[config.mk]
export PLATFORM = ihp-sg13g2
export DESIGN_NAME = alu_uart_interface
export DESIGN_NICKNAME = d
export VERILOG_FILES = /design/src/rtl/alu_pkg.sv /design/src/rtl/alu_uart_interface.sv
export SDC_FILE = /design/constraint.sdc
export NUM_CORES = 1
export LEC_CHECK = 0
export ABC_AREA = 0
export BUFFER_PORTS_ARGS = -buffer_cell sg13g2_buf_2
export CORE_UTILIZATION = 50
export DETAILED_ROUTE_END_ITERATION = 8
export GPL_ROUTABILITY_DRIVEN = 0
export PLACE_DENSITY_LB_ADDON = 0.1
export SLEW_MARGIN = 25
export SYNTH_ARGS = -nofsm -noshare
export SYNTH_HDL_FRONTEND = slang
export SYNTH_SLANG_ARGS = --single-unit
[constraint.sdc]
create_clock -name i_clock -period 2.8 [get_ports i_clock]
set_input_delay 0.56 -clock i_clock [delete_from_list [all_inputs] [get_ports i_clock]]
set_output_delay 0.56 -clock i_clock [all_outputs]
set_load 0.03 [all_outputs]
[src/rtl/alu_pkg.sv]
// ALU op codes and sequencer state encoding shared by the ALU, the sequencer and benches.
// No logic; constants and types only.
// Op code values match the ALU decoder; unknown codes are passed through untouched.
package alu_pkg;

    localparam logic [5:0] ALU_ADD = 6'b100000;
    localparam logic [5:0] ALU_SUB = 6'b100010;
    localparam logic [5:0] ALU_AND = 6'b100100;
    localparam logic [5:0] ALU_OR  = 6'b100101;
    localparam logic [5:0] ALU_XOR = 6'b100110;
    localparam logic [5:0] ALU_SRA = 6'b000011;
    localparam logic [5:0] ALU_SRL = 6'b000010;
    localparam logic [5:0] ALU_NOR = 6'b100111;

    // Flag states are only reachable when ALU_IF_FLAGS_EN is defined
    typedef enum logic [2:0] {
        ST_WAIT_A      = 3'd0,
        ST_WAIT_B      = 3'd1,
        ST_WAIT_OP     = 3'd2,
        ST_EXEC        = 3'd3,
        ST_SEND_RES    = 3'd4,
        ST_WAIT_TX     = 3'd5,
        ST_SEND_FLG    = 3'd6,
        ST_WAIT_TX_FLG = 3'd7
    } alu_if_state_t;

endpackage

[src/rtl/alu_uart_interface.sv]
// Sequencer: three UART bytes (A, B, op) into the ALU, result (and optionally flags) back to UART tx.
// Latency: op byte i_rx_done in cycle N -> o_tx_start pulse in cycle N+2.
// Backpressure: rx bytes arriving while busy are dropped; each tx byte waits for i_tx_done.
// Optional macro ALU_IF_FLAGS_EN: send a second byte {0.., carry, zero} after the result.
module alu_uart_interface
    import alu_pkg::*;
#(
    parameter int NB_DATA    = 8,
    parameter int NB_OP_CODE = 6
) (
    input  logic                  i_clock,
    input  logic                  i_reset,
    input  logic [NB_DATA-1:0]    i_rx_data,
    input  logic                  i_rx_done,
    input  logic [NB_DATA-1:0]    i_alu_result,
    input  logic                  i_alu_zero,
    input  logic                  i_alu_carry,
    input  logic                  i_tx_done,
    output logic [NB_DATA-1:0]    o_data_a,
    output logic [NB_DATA-1:0]    o_data_b,
    output logic [NB_OP_CODE-1:0] o_op_code,
    output logic [NB_DATA-1:0]    o_tx_data,
    output logic                  o_tx_start,
    output logic                  o_busy
);

    alu_if_state_t          state_q, state_d;
    logic [NB_DATA-1:0]     data_a_q;
    logic [NB_DATA-1:0]     data_b_q;
    logic [NB_OP_CODE-1:0]  op_code_q;
    logic [NB_DATA-1:0]     tx_data_q;
    logic                   tx_start_q;

`ifdef ALU_IF_FLAGS_EN
    logic                   carry_q;
    logic                   zero_q;
`else
    // Flag inputs have no consumer in the result-only build
    logic                   unused_flags;
    assign unused_flags = ^{i_alu_carry, i_alu_zero};
`endif

    // Next-state logic: byte collection, execute, then one handshake per transmitted byte
    always_comb begin
        state_d = state_q;
        case (state_q)
            ST_WAIT_A:   if (i_rx_done) state_d = ST_WAIT_B;
            ST_WAIT_B:   if (i_rx_done) state_d = ST_WAIT_OP;
            ST_WAIT_OP:  if (i_rx_done) state_d = ST_EXEC;
            ST_EXEC:     state_d = ST_SEND_RES;
            // tx_done coinciding with the start pulse belongs to no byte of ours
            ST_SEND_RES: state_d = ST_WAIT_TX;
`ifdef ALU_IF_FLAGS_EN
            ST_WAIT_TX:     if (i_tx_done) state_d = ST_SEND_FLG;
            ST_SEND_FLG:    state_d = ST_WAIT_TX_FLG;
            ST_WAIT_TX_FLG: if (i_tx_done) state_d = ST_WAIT_A;
`else
            ST_WAIT_TX:  if (i_tx_done) state_d = ST_WAIT_A;
`endif
            default:     state_d = ST_WAIT_A;
        endcase
    end

    // State register; reset aborts any command including one mid-transmit
    always_ff @(posedge i_clock) begin
        if (i_reset) begin
            state_q <= ST_WAIT_A;
        end else begin
            state_q <= state_d;
        end
    end

    // Operand capture, result/flag capture and tx byte/start generation
    always_ff @(posedge i_clock) begin
        if (i_reset) begin
            data_a_q   <= '0;
            data_b_q   <= '0;
            op_code_q  <= '0;
            tx_data_q  <= '0;
            tx_start_q <= 1'b0;
`ifdef ALU_IF_FLAGS_EN
            carry_q    <= 1'b0;
            zero_q     <= 1'b0;
`endif
        end else begin
            tx_start_q <= 1'b0;
            case (state_q)
                ST_WAIT_A:  if (i_rx_done) data_a_q  <= i_rx_data;
                ST_WAIT_B:  if (i_rx_done) data_b_q  <= i_rx_data;
                ST_WAIT_OP: if (i_rx_done) op_code_q <= i_rx_data[NB_OP_CODE-1:0];
                // Operands have been stable for a full cycle; load the tx byte so it is
                // already valid in the cycle the start pulse is seen
                ST_EXEC: begin
                    tx_data_q  <= i_alu_result;
                    tx_start_q <= 1'b1;
`ifdef ALU_IF_FLAGS_EN
                    carry_q    <= i_alu_carry;
                    zero_q     <= i_alu_zero;
`endif
                end
`ifdef ALU_IF_FLAGS_EN
                ST_WAIT_TX: begin
                    if (i_tx_done) begin
                        tx_data_q  <= {{(NB_DATA-2){1'b0}}, carry_q, zero_q};
                        tx_start_q <= 1'b1;
                    end
                end
`endif
                default: ;
            endcase
        end
    end

    assign o_data_a   = data_a_q;
    assign o_data_b   = data_b_q;
    assign o_op_code  = op_code_q;
    assign o_tx_data  = tx_data_q;
    assign o_tx_start = tx_start_q;
    assign o_busy     = !(state_q inside {ST_WAIT_A, ST_WAIT_B, ST_WAIT_OP});

endmodule
-- Word level (Yosys, flattened, before mapping)
Index checks and enable logic that the tools add are counted.
W data, S select, Z words.
- register bits after elaboration: 34
- bits in latches: 0
- bits in writable memories: 0
- memory bits (read-only): 0
- input bits: 22
- output and inout bits: 32
- logic and storage cells: 28
- memories kept: 0
- add/subtract/negate cells: 0
- multiply operators: 0
- div/mod/pow operators: 0
- magnitude comparators: 0
- equal/unequal tests: 9
- shifts and indexed selects: 0
- muxes and demuxes: 6
- bitwise logic cells: 0
- reduce and logical (&&, ||, !) cells: 7
- operator list (cell ; count):
    $pmux W3 S6 ; 1
    $mux W3 ; 4
    $ne A2 B2 Y1 const B ; 4
    $eq A3 B2 Y1 const B ; 2
    $eq A3 B3 Y1 const B ; 2
    $reduce_and A2 Y1 ; 3
    $reduce_and A4 Y1 ; 1
    $eq A3 B1 Y1 const B ; 1
    $logic_not A3 Y1 ; 1
    $reduce_bool A3 Y1 ; 1
    $logic_not A1 Y1 ; 1
    $mux W1 ; 1

-- Longest topological paths before layout
Gate-level depths: netlist (run 1).
- depth after elaboration: 3
- mapped depth: 5
- mapped depth without buffers: 3

-- Least setup slack after synthesis (run 1)
Ideal clock, no wire load.
- kind: input -> register
- from: input i_rx_done
- to: register data_a_q[2], in the netlist o_data_a[2]
- setup time: 0.122 ns
- arrival time: 1.129 ns
- required time: 2.678 ns
- slack: 1.549 ns
- cell stages on the path: 4
- buffers on the path: 1
- cell sequence: nand2b_2 -> buf_8 -> nor3_2 -> mux2_1
- word-level cells in the longest chain between the ends: 1
- ends and longest elaborated chain (what ; RTL line ; RTL):
    start: declaration ; alu_uart_interface.sv:14 ; input logic i_rx_done,
    $reduce_and A2 Y1 (no source line) ; -- ;
    end signal: assignment ; alu_uart_interface.sv:88 ; ST_WAIT_A: if (i_rx_done) data_a_q <= i_rx_data;
    end: declaration ; alu_uart_interface.sv:28 ; logic [NB_DATA-1:0] data_a_q;
No other way between the ends.
A chain may end at the register's enable or synchronous reset.

-- Final worst setup path (run 1)
- from: register state_q[0]
- to: output o_busy
- word-level cells in the longest chain between the ends: 3
- elaborated cells between the ends (all ways): 5
- classes of those cells: eq/ne (2); reduce/logical (3)
- ends and longest elaborated chain (what ; RTL line ; RTL):
    start: declaration ; alu_uart_interface.sv:27 ; alu_if_state_t state_q, state_d;
    start signal: assignment ; alu_uart_interface.sv:69 ; state_q <= state_d;
    $eq A3 B1 Y1, or another cell as far along ; alu_uart_interface.sv:119 ; assign o_busy = !(state_q inside {ST_WAIT_A, ST_WAIT_B, ST_WAIT_OP});
    $reduce_bool A3 Y1 (*) ; alu_uart_interface.sv:119 ;
    $logic_not A1 Y1 (*) ; alu_uart_interface.sv:119 ;
    end: declaration ; alu_uart_interface.sv:24 ; output logic o_busy
Mark *: on every way between the ends. The rest lies on a longest branch, timed or not.

==> results.ini, run 1 <==
[die]
io_pins = 54
core.rowCount = 19
tapCellCount = 0
die_area_mm2 = 0.0123
die_h_um = 111
fp.dieW_um = 111
initial_core_util_pct = 53.1
core_area_mm2 = 0.00541

[synth]
netlist_area_mm2 = 0.00287
ys_types = 22
yosysSeqAreaShare_pct = 58.0
synth_ff_type = dfrbpq_1
ys_ff_latch = 34
yosys-top-cells-area = dfrbpq_1, mux2_1, nor2b_1
yosysTopAreaCell = dfrbpq_1
synth_cells = 142
yosysWarnings = 1
synth_top_area_share_pct = 58.0
avgSynthCellArea_um2 = 20.2

[cts]
clock_latency_ps = 220
cts_root_buf = buf_4
post-cts-setup-buffers = 0
cts_resized = 0
clkSinkCount = 34
htree_levels = 3
cts_tree = built
cts_made_buffers = 9
cts.clk_slew.worst_paths_ps = 40
clockBufferDepth = 2
postCtsHoldBufs = 0

[timing]
post-route-min-period_ps = 1390
hold_ws_ps = 309
fmax_mhz = 718
setup_viol = 0
hold_viol_final = 0
drv_slew = 0
slew_headroom_pct = 84.2
period_share_pct = 49.8
worst_pin_slew_ps = 396
fin_skew_ps = 4.13
drv_fanout = 0
finalSetupTns_ps = 0
rsz0062_at_grt = false

[global_route]
grt_overflow = 0
grt_pass1_vias = 1273
grt_use_total_pct = 6.45
grt_start_max_net_pins = 9
grt_pass1_wl_um = 8310
antenna_found_initial = 0

[drt]
wl_metal4_um = 42
drc = 0
wl_metal2_um = 3240
post_drt_via_cell_ratio = 4.92
wire_per_inst_um = 22.7
route.metal3.wl_um = 2190
drt_iter0_drc = 50
firstDrtPassIters = 6
drt-total-wl_um = 5460
drtAntennaViolNets = 0
routed.top_layer = Metal4
num_vias = 1185

[critical_path]
cp-end-kind = primary output
cp_max_fo = 8
cp.arrival_ps = 830
cpPeakStageDelay_ps = 190
start_kind = flop
worstPathRequired_ps = 2240
criticalPathCategory = flop to primary output
worstPathCellList = buf_1, a21o_1, buf_2
r2r_cells = 4
crit_path_top_delay_cell = dfrbpq_1

[final_layout]
final_common_cell = buf_2
final_nets = 259
antennaDiodeCount = 0
regArea_mm2 = 0.00167
multiInputGateArea_mm2 = 0.00109
syn2layout_area_growth_pct = 29.0
fillerInstances = 273
drive_above_1_share_pct = 26.1
final_area_mm2 = 0.00371
final_cell_mix = buf_2, dfrbpq_1, tiehi
finalCoreUtilization_pct = 68.5

[power]
fin_total_pwr_w = 0.00103
power.density_mw_per_mm2 = 277
ir_drop_mv = 1.96
total_leakage_power_nw = 125

[flow_run]
maxCapViolCount = 0

[hold_path]
holdPathStages = 2
hold_path.class = flop to flop

[place]
dp_hpwl_um = 4220
port_buffers = 51
placedInstanceArea_mm2 = 0.00355

[outcome]
status = finished, final reports clean

area by class of cell:
cell class              instances  area share [%]
clock buffers                   9            3.52
multi-input cells              96            29.4
flip-flops and latches         34            44.9
repair buffers                 62            14.6
clock inverters                 6           0.881
tie cells                      34            6.65
critical path: cells and delay by family, from the launching register on:
kind                   cells  cell delay (ps)
AOI/OAI and AO/OA          1              150
DFF                        1              190
buffers and inverters      2              280
path summary, 6_finish.rpt:
path | start | to | slack (ps)
setup / recovery | state_q[0]$_SDFFE_PP0P_ | o_busy | 1410
hold reg to reg | o_data_b[1]$_SDFFE_PP0P_ | o_data_b[1]$_SDFFE_PP0P_ | 310
hold / removal | o_data_b[1]$_SDFFE_PP0P_ | o_data_b[1]$_SDFFE_PP0P_ | 310
setup reg to reg | state_q[1]$_SDFFE_PP0P_ | o_tx_data[7]$_SDFFE_PP0P_ | 1700
synth_stat cells (2+ instances only):
master	number
nand2b_1	2
nor2_1	2
nor2b_1	33
buf_1	5
o21ai_1	8
nand3_1	8
buf_2	4
dfrbpq_1	34
a21oi_1	12
mux2_1	22
per-layer routing:
| layer | vias to the layer above | global-route usage [%] |
|---|---|---|
| Metal4 | 0 | 0 |
| Metal1 | 667 | - |
| Metal5 | - | 0 |
| Metal3 | 14 | 9.04 |
| Metal2 | 504 | 17.9 |
kinds of logic (layout without fill, tap and decap cells):
family | count (synthesis) | count (layout) | share of synthesized area (%)
mux | 22 | 22 | 13.9
other cells | 1 | 34 | 0.253
compound gates | 22 | 22 | 7.13
simple gates | 52 | 52 | 16.9
flops | 34 | 34 | 58.0
buf+inv | 11 | 77 | 3.85
where the power goes:
| part | total, W | switching, W | internal, W |
|---|---|---|---|
| clock | 0.000240 | 0.000116 | 0.000124 |
| combinational | 0.0000990 | 0.0000557 | 0.0000434 |
| sequential | 0.000687 | 0.00000653 | 0.000680 |
registers in the layout, summed over array words and instances, names as in the netlist:
| name | flops |
|---|---|
| o_data_a | 8 |
| o_data_b | 8 |
| o_tx_data | 8 |
| o_op_code | 6 |
| state_q | 3 |
| o_tx_start | 1 |
stage by stage:
stage,instances,setup slack (ps)
global route,241,1350
floorplan,175,1550
detailed placement,226,1370
CTS,241,1400
global placement,226,1380
finish,241,1410
No activity file was read; power rests on OpenSTA's default activity.
==> run 2, diff against run 1 <==
clock period = 1.4 ns   (was 2.8 ns; I/O delays follow)
==> run 2 against run 1 <==
  * Non-clock buffer count increased by 1
  * Highest routed layer unchanged
  * Critical endpoint unchanged
  * Die area did not move
  * Sequential share of layout area shrank 0.088 points
  * Routed wire length is 2.1% lower
  * Total power grew 100%
  * Largest power group unchanged
==> results.ini, run 2 (synthesized netlist as in run 1, its figures left out) <==
[die]
fp.dieW_um = 111
core.rowCount = 19
die_h_um = 111
io_pins = 54
initial_core_util_pct = 53.1
core_area_mm2 = 0.00541
tapCellCount = 0
die_area_mm2 = 0.0123

[timing]
drv_fanout = 0
setup_viol = 0
post-route-min-period_ps = 1100
hold_viol_final = 0
fin_skew_ps = 3.76
setup_slack_ps = 296
worst_pin_slew_ps = 247
rsz0062_at_grt = false
fmax_mhz = 906
drv_slew = 0
finalSetupTns_ps = 0
slew_headroom_pct = 90.2
period_share_pct = 78.9

[critical_path]
worstPathRequired_ps = 1120
crit_buf_inv = 2
cpPeakStageDelay_ps = 190
cp.arrival_ps = 820
timing.rr.start = state_q[1]$_SDFFE_PP0P_
worstPathCellList = buf_1, a21o_1, buf_2
cp-end-kind = primary output
crit_path_top_delay_cell = dfrbpq_1
reg2reg_slack_ps = 330
criticalPathCategory = flop to primary output
r2r_cells = 4
regToRegEndpoint = o_tx_data[6]$_SDFFE_PP0P_
cp_max_fo = 8
start_kind = flop
crit_family = buffers and inverters

[drt]
drtAntennaViolNets = 0
num_vias = 1220
drc = 0
wire_per_inst_um = 22.1
route.metal3.wl_um = 2230
firstDrtPassIters = 4
wl_metal2_um = 3090
post_drt_via_cell_ratio = 5.04
drt_iter0_drc = 57
wl_metal4_um = 39
drt-total-wl_um = 5350

[final_layout]
finalCoreUtilization_pct = 68.7
drive_above_1_share_pct = 26.0
final_common_cell = buf_2
multiInputGateArea_mm2 = 0.00109
final_area_mm2 = 0.00372
syn2layout_area_growth_pct = 29.3
layout.cells.non_filler = 242
final_cell_mix = buf_2, dfrbpq_1, tiehi
fillerInstances = 268
final_nets = 260
antennaDiodeCount = 0
regArea_mm2 = 0.00167

[global_route]
grt_start_max_net_pins = 9
use_metal4_pct = 0
grt_pass1_vias = 1295
grt_use_total_pct = 6.50
antenna_found_initial = 0
grt_pass1_wl_um = 8400
top_usage_layer = Metal2
metal2_usage_pct = 17.0
grt_use_metal3_pct = 9.89
grt_overflow = 0

[power]
ir_drop_mv = 1.90
total_leakage_power_nw = 124
power.density_mw_per_mm2 = 554

[cts]
postCtsHoldBufs = 0
cts.clk_slew.worst_paths_ps = 40
htree_levels = 3
clkSinkCount = 34
cts_tree = built
cts_root_buf = buf_4
clock_latency_ps = 220
cts_resized = 0
post-cts-setup-buffers = 0
clockBufferDepth = 2
cts_made_buffers = 9

[place]
post-place-cells = 227
placedInstanceArea_mm2 = 0.00355
dp_hpwl_um = 4210
port_buffers = 51
place_ws_ps = 330

[flow_run]
maxCapViolCount = 0

[hold_path]
holdPathStages = 3
hold_path.class = primary input to flop
hp-start = i_rx_data[1]
hold_path_end = o_data_b[1]$_SDFFE_PP0P_

[outcome]
status = finished, final reports clean

run 2: cell count changes in the layout (fill, tap and decap cells not counted), sizes merged:
cell  previous run  this run
buf             71        72
run 2: per-layer routing:
layer | share of wire, % | vias to the layer above
Metal5 | 0 | -
Metal4 | 0.73 | 0
Metal3 | 42 | 14
Metal2 | 58 | 537
Metal1 | - | 669
run 2: area by class of cell:
type | count | area share [%]
Tie cell | 34 | 6.64
Timing Repair Buffer | 63 | 14.8
Multi-Input combinational cell | 96 | 29.3
Clock buffer | 9 | 3.52
Sequential cell | 34 | 44.8
Clock inverter | 6 | 0.879
run 2: worst max-delay path by stage:
| stage | start | endpoint | slack (ps) | depth (start not counted) |
|---|---|---|---|---|
| final | state_q[0]$_SDFFE_PP0P_ | o_busy | 300 | 3 |
| after global routing | state_q[0]$_SDFFE_PP0P_ | o_busy | 210 | 3 |
| after CTS | state_q[0]$_SDFFE_PP0P_ | o_busy | 280 | 3 |
| after detailed placement | i_rx_done | o_op_code[4]$_SDFFE_PP0P_ | 330 | 4 |
| after global placement | i_rx_done | o_op_code[0]$_SDFFE_PP0P_ | 350 | 4 |
| after floorplan | state_q[2]$_SDFFE_PP0P_ | o_data_a[2]$_SDFFE_PP0P_ | 420 | 4 |
run 2: worst reg2reg max path, stage delays in order, from the launching register on:
cell and delay (ps):
dfrbpq_1 270, nand3b_1 180, buf_1 210, mux2_1 190, nor2b_1 100
run 2: stage by stage:
step / power (W) / hold slack [ps]
after floorplan: 0.00152 / 307
after global placement: 0.00158 / 296
after detailed placement: 0.00159 / 304
after CTS: 0.00207 / 235
after global routing: 0.00214 / 221
final: 0.00206 / 242
run 2: where the power goes:
part	switching [W]	internal, W
Clock	0.000239	0.000248
Combinational	0.000110	0.0000873
Sequential	0.0000131	0.00136
Total	0.000363	0.00170
==> run 3, diff against run 2 <==
CORE_UTILIZATION = 46   (was 50)
clock period = 0.9 ns   (was 1.4 ns; I/O delays follow)
==> run 3 against run 2 <==
  * The run now ends with setup timing unresolved
  * Critical path depth up 2
  * Clock power grew 56%
  * Clock-buffer cell count unchanged
  * Register-to-register slack worse by 350 ps
==> results.ini, run 3 (synthesized netlist as in run 1, its figures left out) <==
[die]
die_h_um = 114
core_area_mm2 = 0.00595
fp.dieW_um = 114
core.rowCount = 20
tapCellCount = 0
die_area_mm2 = 0.0130
initial_core_util_pct = 48.3
io_pins = 54

[drt]
drt_iter0_drc = 42
drt-total-wl_um = 5620
firstDrtPassIters = 4
num_vias = 1254
drc = 0
post_drt_via_cell_ratio = 4.94
drtAntennaViolNets = 0
wire_per_inst_um = 22.1

[cts]
postCtsHoldBufs = 0
cts.clk_slew.worst_paths_ps = 50
cts_root_buf = buf_4
clock_latency_ps = 230
htree_levels = 3
clkSinkCount = 34
cts_tree = built
cts_made_buffers = 9
clockBufferDepth = 2

[timing]
worst_pin_slew_ps = 149
fin_skew_ps = 9.21
drv_slew = 0
hold_ws_ps = 144
slew_headroom_pct = 94.0
drv_fanout = 0
setup_viol = 7
rsz0062_at_grt = true
hold_viol_final = 0
post-route-min-period_ps = 916
setup_slack_ps = -16.5
period_share_pct = 102
fmax_mhz = 1090

[global_route]
grt_overflow = 0
antenna_found_initial = 0
grt_start_max_net_pins = 9
grt_use_total_pct = 6.38
grt_pass1_wl_um = 8640
grt_pass1_vias = 1324

[place]
placedInstanceArea_mm2 = 0.00363
place_ws_ps = -19.2
dp_hpwl_um = 4340
port_buffers = 51

[final_layout]
final_common_cell = buf_2
antennaDiodeCount = 0
syn2layout_area_growth_pct = 36.5
final_area_mm2 = 0.00392
drive_above_1_share_pct = 31.1
final_nets = 272
fillerInstances = 313
final_cell_mix = buf_2, tiehi, nor2b_1

[hold_path]
hold_path.class = primary input to flop

[critical_path]
cp_max_fo = 7
start_kind = flop
cp.arrival_ps = 1020
criticalPathCategory = flop to flop
worstPathRequired_ps = 1000
cp-end-kind = flop

[power]
total_leakage_power_nw = 148
power.density_mw_per_mm2 = 830
ir_drop_mv = 3.66

[flow_run]
maxCapViolCount = 0

[outcome]
violations = setup timing
status = finished, violations left

-- run 3: routing by layer --
metal / routed length, µm / global-route usage, % / vias up
Metal1: - / - / 692
Metal2: 3280 / 17.4 / 542
Metal3: 2270 / 9.13 / 20
Metal4: 80 / 0 / 0
Metal5: 0 / 0 / -
-- run 3: area by class of cell --
class | instances | area (µm²) | share of cell area, %
Sequential cell | 34 | 1670 | 42.6
Multi-Input combinational cell | 96 | 1100 | 27.9
Timing Repair Buffer | 75 | 746 | 19.0
Tie cell | 34 | 247 | 6.29
Clock buffer | 9 | 131 | 3.33
Clock inverter | 6 | 32.7 | 0.833
-- run 3: metrics by stage --
| step | util [%] | std cells | total power, W | TNS [ps] |
|---|---|---|---|---|
| finish | 65.9 | 254 | 0.00326 | -66.8 |
| global route | 65.9 | 254 | 0.00338 | -571 |
| CTS | 65.3 | 253 | 0.00327 | -14.9 |
| detailed placement | 61.0 | 234 | 0.00248 | -88.5 |
| global placement | 61.0 | 234 | 0.00248 | -15.1 |
| floorplan | - | 175 | 0.00237 | -562 |
-- run 3: report_power, final --
group	switching (W)	internal [W]	total [W]
combinational	0.000181	0.000179	0.000360
sequential	0.0000208	0.00212	0.00214
clock	0.000373	0.000386	0.000759
-- run 3: path summary, 6_finish.rpt --
kind                                 start                   endpoint  slack (ps)  cells after the start
setup / recovery   state_q[1]$_SDFFE_PP0P_  o_tx_data[7]$_SDFFE_PP0P_         -20                      5
setup reg to reg   state_q[1]$_SDFFE_PP0P_  o_tx_data[7]$_SDFFE_PP0P_         -20                      5
hold / removal                i_rx_data[2]   o_data_b[2]$_SDFFE_PP0P_         140                      3
hold reg to reg   o_data_b[7]$_SDFFE_PP0P_   o_data_b[7]$_SDFFE_PP0P_         320                      2
-- run 3: repair_timing --
action / in CTS / in global routing
endpoints found under the setup margin: 3 / 22
pin swaps: 1 / 3
setup buffers: 4 / 1
resized for setup: 9 / 8
-- run 3: critical path: stages (launching register included) --
cell	delay, ps
dfrbpq_2	220
buf_2	90
nand3b_1	120
buf_4	130
mux2_1	140
nor2b_1	90
